[src/rtl/wordcell_array_ctrl.sv]
// -----------------------------------------------------------------------------
// wordcell_array_ctrl
//
// Purpose:
//   Sequential access controller for an array of DATA_W-bit word cells.
//   Takes one read/write request at a time over a valid/ready handshake.
//   Each in-range access is sequenced as SETUP -> STROBE -> HOLD -> RESP.
//   cell_rw and cell_in_bus are settled one cycle before the word select rises.
//   They are held one cycle after it falls.
//   Out-of-range addresses skip the array and return an error response.
//
// Ports:
//   clk           system clock, rising edge
//   rst           asynchronous reset, active-high
//   req_valid     request present
//   req_ready     controller can accept a request (IDLE only)
//   req_write     1 = write, 0 = read
//   req_addr      target word index
//   req_wdata     write data
//   resp_valid    one-cycle completion pulse
//   resp_rdata    read data, valid with resp_valid on reads
//   resp_err      address out of range, valid with resp_valid
//   cell_rw       array rw line (1 = write, 0 = read)
//   cell_sel      one-hot word select
//   cell_in_bus   shared array write bus
//   cell_out_bus  shared array read bus from the selected word
// -----------------------------------------------------------------------------
module wordcell_array_ctrl #(
    parameter int DATA_W = 8,
    parameter int ADDR_W = 3,
    parameter int DEPTH  = 8
) (
    input  logic              clk,
    input  logic              rst,
    input  logic              req_valid,
    output logic              req_ready,
    input  logic              req_write,
    input  logic [ADDR_W-1:0] req_addr,
    input  logic [DATA_W-1:0] req_wdata,
    output logic              resp_valid,
    output logic [DATA_W-1:0] resp_rdata,
    output logic              resp_err,
    output logic              cell_rw,
    output logic [DEPTH-1:0]  cell_sel,
    output logic [DATA_W-1:0] cell_in_bus,
    input  logic [DATA_W-1:0] cell_out_bus
);

    typedef enum logic [2:0] {
        ST_IDLE,
        ST_SETUP,
        ST_STROBE,
        ST_HOLD,
        ST_RESP
    } state_t;

    localparam logic [ADDR_W:0] DEPTH_L = DEPTH[ADDR_W:0];

    state_t              r_state;
    logic                r_write;
    logic [ADDR_W-1:0]   r_addr;
    logic [DATA_W-1:0]   r_sample;
    logic                r_req_ready;
    logic                r_resp_valid;
    logic [DATA_W-1:0]   r_resp_rdata;
    logic                r_resp_err;
    logic                r_cell_rw;
    logic [DEPTH-1:0]    r_cell_sel;
    logic [DATA_W-1:0]   r_cell_in_bus;

    logic                w_accept;
    logic                w_in_range;
    logic [DEPTH-1:0]    w_sel_decode;

    assign w_accept   = req_valid && r_req_ready;
    assign w_in_range = ({1'b0, req_addr} < DEPTH_L);

    // Decode of the held address; only ever loaded into cell_sel for in-range
    // requests, so indices >= DEPTH never need a bit.
    // NOTE: every signal assigned in always_comb gets a default first, so no
    // path leaves it unassigned and no latch is inferred.
    always_comb begin
        w_sel_decode = '0;
        for (int i = 0; i < DEPTH; i++) begin
            if (r_addr == ADDR_W'(i)) begin
                w_sel_decode[i] = 1'b1;
            end
        end
    end

    // NOTE: sequential state uses non-blocking assignments only, so every
    // register samples the pre-edge value of every other register.
    always_ff @(posedge clk or posedge rst) begin
        if (rst) begin
            r_state       <= ST_IDLE;
            r_write       <= 1'b0;
            r_addr        <= '0;
            r_sample      <= '0;
            r_req_ready   <= 1'b1;
            r_resp_valid  <= 1'b0;
            r_resp_rdata  <= '0;
            r_resp_err    <= 1'b0;
            r_cell_rw     <= 1'b0;
            r_cell_sel    <= '0;
            r_cell_in_bus <= '0;
        end else begin
            case (r_state)
                ST_IDLE: begin
                    if (w_accept) begin
                        r_write     <= req_write;
                        r_addr      <= req_addr;
                        r_req_ready <= 1'b0;
                        if (w_in_range) begin
                            // Bus and rw settle here, a full cycle before the select.
                            r_state       <= ST_SETUP;
                            r_cell_rw     <= req_write;
                            r_cell_in_bus <= req_write ? req_wdata : '0;
                        end else begin
                            // Array is never touched: straight to the error response.
                            r_state      <= ST_RESP;
                            r_resp_valid <= 1'b1;
                            r_resp_err   <= 1'b1;
                            r_resp_rdata <= '0;
                        end
                    end
                end
                ST_SETUP: begin
                    r_state    <= ST_STROBE;
                    r_cell_sel <= w_sel_decode;
                end
                ST_STROBE: begin
                    // Select is still high at this edge, so the read bus is valid.
                    r_state    <= ST_HOLD;
                    r_cell_sel <= '0;
                    if (!r_write) begin
                        r_sample <= cell_out_bus;
                    end
                end
                ST_HOLD: begin
                    r_state       <= ST_RESP;
                    r_resp_valid  <= 1'b1;
                    r_resp_err    <= 1'b0;
                    r_resp_rdata  <= r_write ? '0 : r_sample;
                    r_cell_rw     <= 1'b0;
                    r_cell_in_bus <= '0;
                end
                ST_RESP: begin
                    r_state      <= ST_IDLE;
                    r_resp_valid <= 1'b0;
                    r_resp_err   <= 1'b0;
                    r_resp_rdata <= '0;
                    r_req_ready  <= 1'b1;
                end
                default: begin
                    r_state       <= ST_IDLE;
                    r_req_ready   <= 1'b1;
                    r_resp_valid  <= 1'b0;
                    r_cell_rw     <= 1'b0;
                    r_cell_sel    <= '0;
                    r_cell_in_bus <= '0;
                end
            endcase
        end
    end

    assign req_ready   = r_req_ready;
    assign resp_valid  = r_resp_valid;
    assign resp_rdata  = r_resp_rdata;
    assign resp_err    = r_resp_err;
    assign cell_rw     = r_cell_rw;
    assign cell_sel    = r_cell_sel;
    assign cell_in_bus = r_cell_in_bus;

endmodule

[config.mk]
export PLATFORM = asap7
export DESIGN_NAME = wordcell_array_ctrl
export DESIGN_NICKNAME = d
export VERILOG_FILES = /design/src/rtl/wordcell_array_ctrl.sv
export SDC_FILE = /design/constraint.sdc
export NUM_CORES = 1
export LEC_CHECK = 0
export ABC_AREA = 1
export BUFFER_PORTS_ARGS = -buffer_cell BUFx2_ASAP7_75t_R
export CAP_MARGIN = 20
export CORE_ASPECT_RATIO = 0.75
export CORE_UTILIZATION = 55
export CORNER = BC
export CTS_CLUSTER_DIAMETER = 15
export CTS_CLUSTER_SIZE = 10
export DETAILED_ROUTE_END_ITERATION = 6
export PLACE_DENSITY = 0.86
export SYNTH_ARGS = -nofsm -noshare
export SYNTH_HDL_FRONTEND = slang
export SYNTH_SLANG_ARGS = --single-unit
export TNS_END_PERCENT = 10
[constraint.sdc]
# times in ps, capacitances in fF
create_clock -name clk -period 210 [get_ports clk]
set_clock_uncertainty 5 [all_clocks]
set_input_delay 0 -clock clk [delete_from_list [all_inputs] [get_ports clk]]
set_output_delay 0 -clock clk [all_outputs]
set_load 0.5 [all_outputs]
==> summary.txt, run 1 <==
Outcome
  – Status: complete, no violations

Cells and area
  – Layout cell share with drive strength beyond 1: 40.2%
  – Fill count: roughly 260
  – P&R area growth vs syn: 37.4%
  – Final net count: 400
  – Most frequent cells in the layout: BUFx2, INVx1, DFFASRHQNx1, TIEHIx1, AO21x1
  – Most common cell after layout, fill and taps aside: BUFx2
  – Diode count: 0
  – Final non-filler cell total: between 400 and 500

Worst setup path
  – CP endpoint: r_sample[5]
  – Crit path kind: reg -> reg
  – R2r setup slk: 7 ps
  – Worst reg2reg path depth: 6
  – CP startpoint kind: flip-flop
  – RR Startpoint: r_state[2]
  – Worst setup EP type: flip-flop
  – Crit path launch: r_state[2]
  – CP max FO: 16
  – Crit Reg-Reg Endpoint: r_sample[5]
  – Critical path required time: 234 ps
  – WP data arrival: 227 ps

Floorplan
  – Boundary Pins: just over 50
  – Core ar.: roughly 57 µm²
  – Site Rows: 24
  – Die area: 93.5 µm²
  – Initial Util: 56.5%
  – Die height: ~8.6 µm
  – Die X: 10.8 µm

Pwr
  – VDD IR max: 10.6 mV
  – P_leak: 0.0201 µW
  – Power Density: about 37,000 nW/µm²
  – Power Total: 1650 µW

Flow run
  – Max-cap violations: 0

Global route
  – Largest net degree at the start of global routing: between 40 and 50
  – GR Util M3: between 15 and 20%
  – Grt total ovfl: 0
  – Vias in the first global route: between 2,000 and 2,500
  – M4 Use GR: 2.91%
  – GR Layer Usage M2: between 10% and 20%
  – First-pass GRT wire length: roughly 1000 µm
  – Global Route Usage Sum: between 8 and 9%
  – GRT busiest layer: M2

Timing
  – Fin. Hold Viols: 0
  – Max-slew violations: 0
  – Max_slew headroom: 77.0%
  – Setup TNS: 0 ps
  – Fin worst setup slack: 6.94 ps
  – Tightest Pin Transition: between 70 and 80 ps
  – Period utilization: 96.7%
  – Fmax: between 4 and 5 GHz
  – Fin crit period: roughly 200 ps
  – Final setup fails: 0
  – RSZ-0062 raised after global routing: no

Clock network
  – Max Root-Sink Buffers: 2
  – Clock slew at reported path FFs: approximately 28 ps
  – Root buffer cell: BUFx2
  – CTS sink count: 42
  – Clock latency on the worst-skew pair: 41 ps
  – H-tree depth: 2
  – Clock buffer count from CTS: 5
  – CTS tree: done

Routing
  – Vias: about 2,400
  – Avg Vias per Cell: roughly 5.5
  – Antenna-violating nets left: 0
  – Drc violations: 0
  – DR pass1 iterations: 4
  – WL final: 617 µm
  – DRT iter0 DRCs: 53
  – Routed len/inst: about 1.4 µm

Synthesis
  – Yosys cell types: 23
  – Compound-Gate Fraction of Synth Area: a little over an eighth
  – Post-synthesis xor/xnor area fraction: 0%
  – Fraction of the mapped netlist area in adder cells: 0%
  – Yosys warnings: 1
  – Mean post-synth cell area: about 0.15 µm²
  – Main combinational cell family by area after synthesis: simple AND/OR/NAND/NOR gates
  – Register area share after synthesis: between 40% and 50%
  – Simple-gate portion of the synthesized area: a little over a quarter
  – Post-Syn Instances: ~210
  – Mapped Area: around 32 µm²
  – Yosys reg bits: between 40 and 50

Placed design
  – PortBufs: 49
  – Pre-CTS setup slack: ~12 ps
  – HPWL Detailed: approximately 390 µm
  – Placer congestion estimate: 0.535
  – Placed cell count: between 300 and 400

Hold path
  – Min-delay worst type: in -> reg
registers in the layout, summed over array words and instances (netlist names):
name and flops:
cell_in_bus 8, cell_rw 1, cell_sel 8, r_addr 3
r_sample 8, r_state 3, r_write 1, req_ready 1
resp_rdata 8, resp_valid 1
cells by family after synthesis:
| logic type | count (synthesis) |
|---|---|
| compound gates | 40 |
| buf+inv | 62 |
| flops | 42 |
| other cells | 2 |
| simple gates | 68 |
how the worst min path moves through the flow:
stage                     from        endpoint  slack (ps)  cells after the start
2_1_floorplan        req_write         cell_rw          -3                      2
3_3_place_gp   cell_out_bus[3]     r_sample[3]          10                      2
3_5_place_dp       req_addr[1]       r_addr[1]          10                      2
4_1_cts           req_wdata[1]  cell_in_bus[1]         0.1                      6
5_1_grt           req_wdata[4]  cell_in_bus[4]         0.5                      6
6_report          req_wdata[4]  cell_in_bus[4]         0.6                      6
where the power goes:
group	switching, µW	internal [µW]	total, µW
sequential	111	460	570
clock	102	59.2	161
combinational	530	388	918
total	743	906	1650
cell usage after synthesis (all sizes together):
cell type	n	area share, %
AND2	1	0.45
AND3	9	2.4
AO21	20	5.4
AOI21	2	0.72
BUF	8	3.1
DFFASRHQN	42	49
INV	54	7.5
NAND2	20	7.4
NAND3	9	4.9
NOR2	20	6.3
NOR3	9	4.9
OAI21	10	3.6
OAI22	8	3.6
TIEHI	1	0.14
TIELO	1	0.14
per-layer routing:
metal  wire length (µm)  share of wire, %  vias to the layer above
M7                    0                 0                        -
M6                    0                 0                        0
M5                   32               5.2                        0
M4                   58               9.4                       31
M3                  307                50                      144
M2                  218                35                     1248
M1                    -                 -                      933
metrics by stage:
step	util, %	cell area, µm²	hold WS, ps
after floorplan	-	34.0	-2.58
final	77.6	44.3	0.554
after global placement	67.5	38.5	9.72
after global routing	77.6	44.3	0.476
after CTS	76.9	43.9	0.0966
after detailed placement	67.5	38.5	9.98
worst max-delay path: stages (launching register included):
cell and delay, ps:
DFFASRHQNx1 71, NAND2x2 26, NOR2x2 18, AND2x4 27, NOR2x1 13, AO21x1 15, BUFx2 14
cell type report:
cell class	instances	area, µm²	area share [%]
Clock buffer	6	0.539	1.22
Tie cell	43	1.88	4.25
Sequential cell	42	15.9	36.0
Tap cell	48	1.40	3.16
Multi-Input combinational cell	108	12.8	29.0
Inverter	54	2.41	5.43
Clock inverter	2	0.146	0.329
Timing Repair Buffer	123	9.16	20.7
what timing repair did:
| action | 4_1_cts | 5_1_grt |
|---|---|---|
| gates resized for setup | 0 | 0 |
| hold buffers | 64 | 1 |
| setup endpoints to repair | 0 | 8 |
| setup buffers | 0 | 4 |
| endpoints found under the hold margin | 64 | 1 |
Note: power is estimated with default switching activity, not from simulation.
==> run 2, diff against run 1 <==
Settings changed: ABC_AREA 1 to default, CORE_MARGIN from default to 0.5, CORE_UTILIZATION 55 to 54, CTS_CLUSTER_DIAMETER 15 to 30.
==> run 2 against run 1 <==
  * Combinational power fell by 36%
  * Final cell count fell by 16%
  * Clock power rose by 16%
  * First-iteration DRC count fell by 34%
==> summary.txt, run 2 <==
Timing
  – Fin. Hold Viols: 0
  – Period utilization: between 90% and 100%
  – Fmax: 4.95 GHz
  – Setup TNS: 0 ps
  – Final setup fails: 0
  – Max-slew violations: 0
  – Tightest Pin Transition: ~110 ps
  – Max_slew headroom: between 60% and 70%
  – Fin worst setup slack: between 7 and 8 ps
  – Fin crit period: between 200 and 250 ps
  – RSZ-0062 raised after global routing: no

Routing
  – Drc violations: 0
  – Avg Vias per Cell: between 6 and 7
  – DRT iter0 DRCs: 35
  – DR pass1 iterations: 3
  – Vias: 2,183
  – Antenna-violating nets left: 0
  – WL final: around 530 µm
  – Routed len/inst: 1.50 µm

Synthesis
  – Asr flop ratio synth: 100%
  – Top post-synthesis cells by area: DFFASRHQNx1, AO32x1, INVx1
  – Yosys warnings: 1
  – Post-synth top area cell: DFFASRHQNx1
  – Synth top area share: between 50% and 60%
  – Post-Syn Instances: about 170
  – Most frequent cell after synthesis: INVx1
  – Commonest cells in the netlist: INVx1, DFFASRHQNx1, AO32x1
  – Yosys reg bits: 42
  – Register area share after synthesis: 59.5%
  – Yosys cell types: 26
  – Mean post-synth cell area: roughly 0.16 µm²
  – Mapped Area: between 20 and 30 µm²
  – Ys flop type: DFFASRHQNx1

Worst setup path
  – Crit path cell chain: NAND3x1 > OA31x2 > AO32x2 > BUFx2
  – WP data arrival: around 230 ps
  – CP endpoint: cell_in_bus[1]
  – Crit path launch: r_state[1]
  – Critical path required time: about 230 ps
  – Slowest-stage cell, CP: DFFASRHQNx1
  – CP Depth: 4
  – R2r setup slk: about 8 ps
  – CP max FO: 10
  – RR Startpoint: r_state[1]
  – Crit path kind: reg -> reg
  – Crit Reg-Reg Endpoint: cell_in_bus[1]
  – CP peak stage delay: 73 ps
  – Buf/Inv on CP: 1
  – CP startpoint kind: flip-flop
  – Worst path top cell family by delay: flip-flops
  – Worst reg2reg path depth: 4
  – Worst setup EP type: flip-flop

Pwr
  – Power Density: between 30,000 and 40,000 nW/µm²
  – P_leak: 0.0167 µW
  – VDD IR max: between 10 and 15 mV

Floorplan
  – Core ar.: between 40 and 50 µm²
  – Die height: a little over 7 µm
  – Site Rows: 22
  – Boundary Pins: 51
  – Initial Util: 56.0%
  – Die X: slightly above 9 µm
  – Die area: around 65 µm²

Clock network
  – Root buffer cell: BUFx2
  – CTS tree: done
  – Clock slew at reported path FFs: about 27 ps
  – Clock latency on the worst-skew pair: about 39 ps
  – Resize count post-CTS: 0
  – CTS sink count: 42
  – Hold Buf Count CTS: 43
  – Setup Fix Bufs, Post-CTS: 0
  – H-tree depth: 2
  – Clock buffer count from CTS: 5
  – Max Root-Sink Buffers: 2

Flow run
  – Max-cap violations: 0

Outcome
  – Status: complete, no violations

Cells and area
  – Most common cell after layout, fill and taps aside: BUFx2
  – Layout cell share with drive strength beyond 1: 44.4%
  – Most frequent cells in the layout: BUFx2, INVx1, DFFASRHQNx1, TIEHIx1, AO32x1
  – Final net count: between 300 and 400
  – Fill count: 245
  – P&R area growth vs syn: 40.2%
  – Diode count: 0

Global route
  – Largest net degree at the start of global routing: 27
  – First-pass GRT wire length: about 840 µm
  – Global Route Usage Sum: between 10% and 20%
  – Vias in the first global route: around 2,000
  – Grt total ovfl: 0

Placed design
  – HPWL Detailed: around 350 µm
  – Pre-CTS setup slack: 25.4 ps
  – PortBufs: between 40 and 50
  – Placer congestion estimate: about 0.52

Hold path
  – Min-delay worst type: in -> reg
==> run 2: power breakdown <==
group	internal (µW)	switching, µW	total [µW]
registers	442	87.2	530
logic	312	274	586
clock network	91.8	94.0	186
==> run 2: area by class of cell <==
class | instances | area [µm²] | share of cell area, %
tap | 44 | 1.28 | 3.42
timing repair buffer | 104 | 7.68 | 20.5
clock buffer | 8 | 0.846 | 2.25
inverter | 44 | 1.95 | 5.21
tie | 43 | 1.88 | 5.01
multi-input combinational | 72 | 7.95 | 21.2
sequential | 42 | 15.9 | 42.4
==> run 2: metrics by stage <==
step	total power, µW	hold WS (ps)	instances	instance area, µm²	utilization (%)
finish	1300	1.39	357	37.5	78.5
global route	1340	0.582	357	37.5	78.5
CTS	1290	0.0447	348	36.9	77.1
detailed placement	1070	12.2	297	32.9	68.8
global placement	1060	12.1	297	32.9	68.8
floorplan	960	0.360	209	28.5	-
==> run 2: how the worst min path moves through the flow <==
stage / startpoint / end / slack (ps) / cells after the start
global route: cell_out_bus[5] / r_sample[5] / 0.6 / 4
floorplan: req_wdata[5] / cell_in_bus[5] / 0.4 / 1
finish: cell_out_bus[5] / r_sample[5] / 1 / 4
detailed placement: req_wdata[6] / cell_in_bus[6] / 12 / 2
global placement: req_wdata[6] / cell_in_bus[6] / 12 / 2
CTS: cell_out_bus[2] / r_sample[2] / 0.04 / 4
==> run 2: logic make-up after synthesis <==
family	Yosys count	synth area share, %
buf+inv	52	10.5
compound gates	42	18.0
flops	42	59.5
simple gates	28	10.6
other cells	2	0.327
xor+xnor	1	0.599
fa+ha+maj	1	0.490
==> run 2: per-layer routing <==
layer / vias to the layer above / part of all wire, % / routed length [µm] / global-route usage, %
M2: 1159 / 32 / 172 / 21.4
M7: - / 0 / 0 / 0
M3: 166 / 52 / 276 / 21.9
M1: 825 / - / - / -
M6: 0 / 0 / 0 / 0
M4: 33 / 12 / 66 / 3.28
M5: 0 / 3.6 / 19 / 3.27
==> run 2: tightest hold or removal path: stages <==
cell    delay, ps
BUFx2          11
BUFx2          12
OR4x1          25
OA21x2         12
==> run 3, diff against run 2 <==
Settings changed: BUFFER_PORTS_ARGS -buffer_cell BUFx2_ASAP7_75t_R to -buffer_cell BUFx4_ASAP7_75t_R.
Clock period 210 ps to 230 ps, I/O delays scaled along.
==> run 3 against run 2 <==
  * Sequential cell count is the same
  * Non-clock buffer count shrank 12
  * Die area stayed put
  * Critical path depth stayed put
  * Combinational power decreased by 3%
  * Final cell count fell by 3.6%
  * Clock power is 35% lower
  * Critical endpoint is now cell_in_bus[4]
  * Largest cell class unchanged
==> summary.txt, run 3 (synthesis gave the netlist of run 2 again) <==
Timing
  – Setup TNS: 0 ps
  – Tightest Pin Transition: ~120 ps
  – Period utilization: ~90%
  – Final setup fails: 0
  – Fin worst setup slack: roughly 22 ps
  – Fin crit period: between 200 and 250 ps
  – Max-slew violations: 0
  – Fmax: between 4 and 5 GHz
  – Fin. Hold Viols: 0
  – RSZ-0062 raised after global routing: no
  – Max_slew headroom: between 60% and 70%

Worst setup path
  – CP startpoint kind: flip-flop
  – CP max FO: 14
  – Slowest-stage cell, CP: DFFASRHQNx1
  – Crit path kind: reg -> reg
  – CP peak stage delay: a little under 80 ps
  – RR Startpoint: r_state[2]
  – Critical path required time: about 250 ps
  – Buf/Inv on CP: 1
  – Crit path launch: r_state[2]
  – WP data arrival: between 200 and 250 ps
  – Worst setup EP type: flip-flop
  – Worst path top cell family by delay: flip-flops
  – Crit path cell chain: NAND3x1 > OA31x2 > AO32x2 > BUFx2

Pwr
  – Internal cell power: ~770 µW
  – VDD IR max: roughly 11 mV
  – NetSw: around 400 µW
  – Power Density: around 31,000 nW/µm²
  – Sequential share of power: between 40% and 50%
  – Switching share of total power: 34.7%
  – P_leak: 0.0173 µW
  – Logic gate share of total power: 48.7%
  – Clock power share: 10.3%
  – Power Total: between 1000 and 1500 µW

Floorplan
  – Die X: 9.13 µm
  – Boundary Pins: 51
  – Die height: around 7.1 µm
  – Site Rows: 22
  – Die area: 64.8 µm²
  – Initial Util: between 50% and 60%
  – Core ar.: between 40 and 50 µm²

Clock network
  – Max Root-Sink Buffers: 2
  – CTS tree: done
  – CTS sink count: 42
  – Clock slew at reported path FFs: approximately 25 ps
  – Clock buffer count from CTS: 5
  – Clock latency on the worst-skew pair: 38 ps
  – H-tree depth: 2
  – Resize count post-CTS: 0
  – Root buffer cell: BUFx2
  – Setup Fix Bufs, Post-CTS: 0

Cells and area
  – Fill count: approximately 220
  – Diode count: 0
  – Final net count: 323
  – Layout cell share with drive strength beyond 1: approximately two fifths
  – Most common cell after layout, fill and taps aside: BUFx4
  – P&R area growth vs syn: 41.0%
  – Most frequent cells in the layout: BUFx4, BUFx2, INVx1

Outcome
  – Status: complete, no violations

Hold path
  – Min-delay worst type: in -> reg
  – Min-Delay Startpoint: cell_out_bus[7]

Global route
  – Grt total ovfl: 0
  – First-pass GRT wire length: 880 µm
  – Global Route Usage Sum: 10.6%
  – Vias in the first global route: 2,069
  – Largest net degree at the start of global routing: 26

Routing
  – Avg Vias per Cell: about 6.2
  – Antenna-violating nets left: 0
  – Drc violations: 0
  – DR pass1 iterations: 4
  – Vias: between 2,000 and 2,500
  – Routed len/inst: about 1.5 µm
  – WL final: between 500 and 600 µm
  – DRT iter0 DRCs: 43

Placed design
  – HPWL Detailed: roughly 370 µm
  – Pre-CTS setup slack: roughly 42 ps
  – Placer congestion estimate: 0.545
  – PortBufs: slightly below 50

Flow run
  – Max-cap violations: 0
## run 3: cell count changes in the layout (fill, tap and decap cells not counted), sizes merged
cell and change:
BUF -13
## run 3: final timing paths
path,to,cells past startpoint,slack (ps)
setup / recovery,cell_in_bus[4],4,22
min in group asynchronous,cell_sel[1],4,8
hold reg to reg,cell_sel[4],2,42
max in group asynchronous,cell_in_bus[5],5,147
hold / removal,r_sample[7],4,4
setup reg to reg,cell_in_bus[4],4,22
## run 3: worst min-delay path, stage by stage
cell	delay, ps
BUFx2	10
BUFx4	17
OR4x1	22
OA21x2	12
## run 3: layer usage
layer | vias to the layer above | wire (µm) | global-route usage (%)
M7 | - | 0 | 0
M6 | 0 | 0 | 0
M5 | 0 | 19 | 3.07
M4 | 35 | 59 | 3.84
M3 | 163 | 274 | 22.8
M2 | 1138 | 170 | 21.9
M1 | 800 | - | -
## run 3: what timing repair did
action	CTS	global route
hold endpoints to repair	38	0
setup endpoints to repair	0	0
hold buffers	41	0
## run 3: per-stage QoR
| step | util (%) | cells | area [µm²] | hold slack (ps) |
|---|---|---|---|---|
| 6_report | 78.9 | 344 | 37.7 | 3.70 |
| 5_1_grt | 78.9 | 344 | 37.7 | 1.71 |
| 4_1_cts | 78.9 | 344 | 37.7 | 2.90 |
| 3_5_place_dp | 71.6 | 296 | 34.2 | 17.8 |
| 3_3_place_gp | 71.6 | 296 | 34.2 | 17.6 |
| 2_1_floorplan | - | 209 | 28.5 | 0.360 |
## run 3: layout make-up
| cell class | count | area (µm²) | share of cell area, % |
|---|---|---|---|
| tie cells | 43 | 1.88 | 4.99 |
| well taps | 44 | 1.28 | 3.40 |
| clock buffers | 7 | 0.510 | 1.35 |
| flip-flops and latches | 42 | 15.9 | 42.2 |
| multi-input cells | 72 | 7.95 | 21.1 |
| inverters | 44 | 1.95 | 5.18 |
| repair buffers | 92 | 8.22 | 21.8 |
## run 3: power groups by stage
stage          combinational (µW)  clock [µW]  sequential (µW)
5_1_grt                       593         130              488
4_1_cts                       566         122              482
6_report                      571         120              482
2_1_floorplan                 423           0              454
3_3_place_gp                  522           0              486
3_5_place_dp                  528           0              490
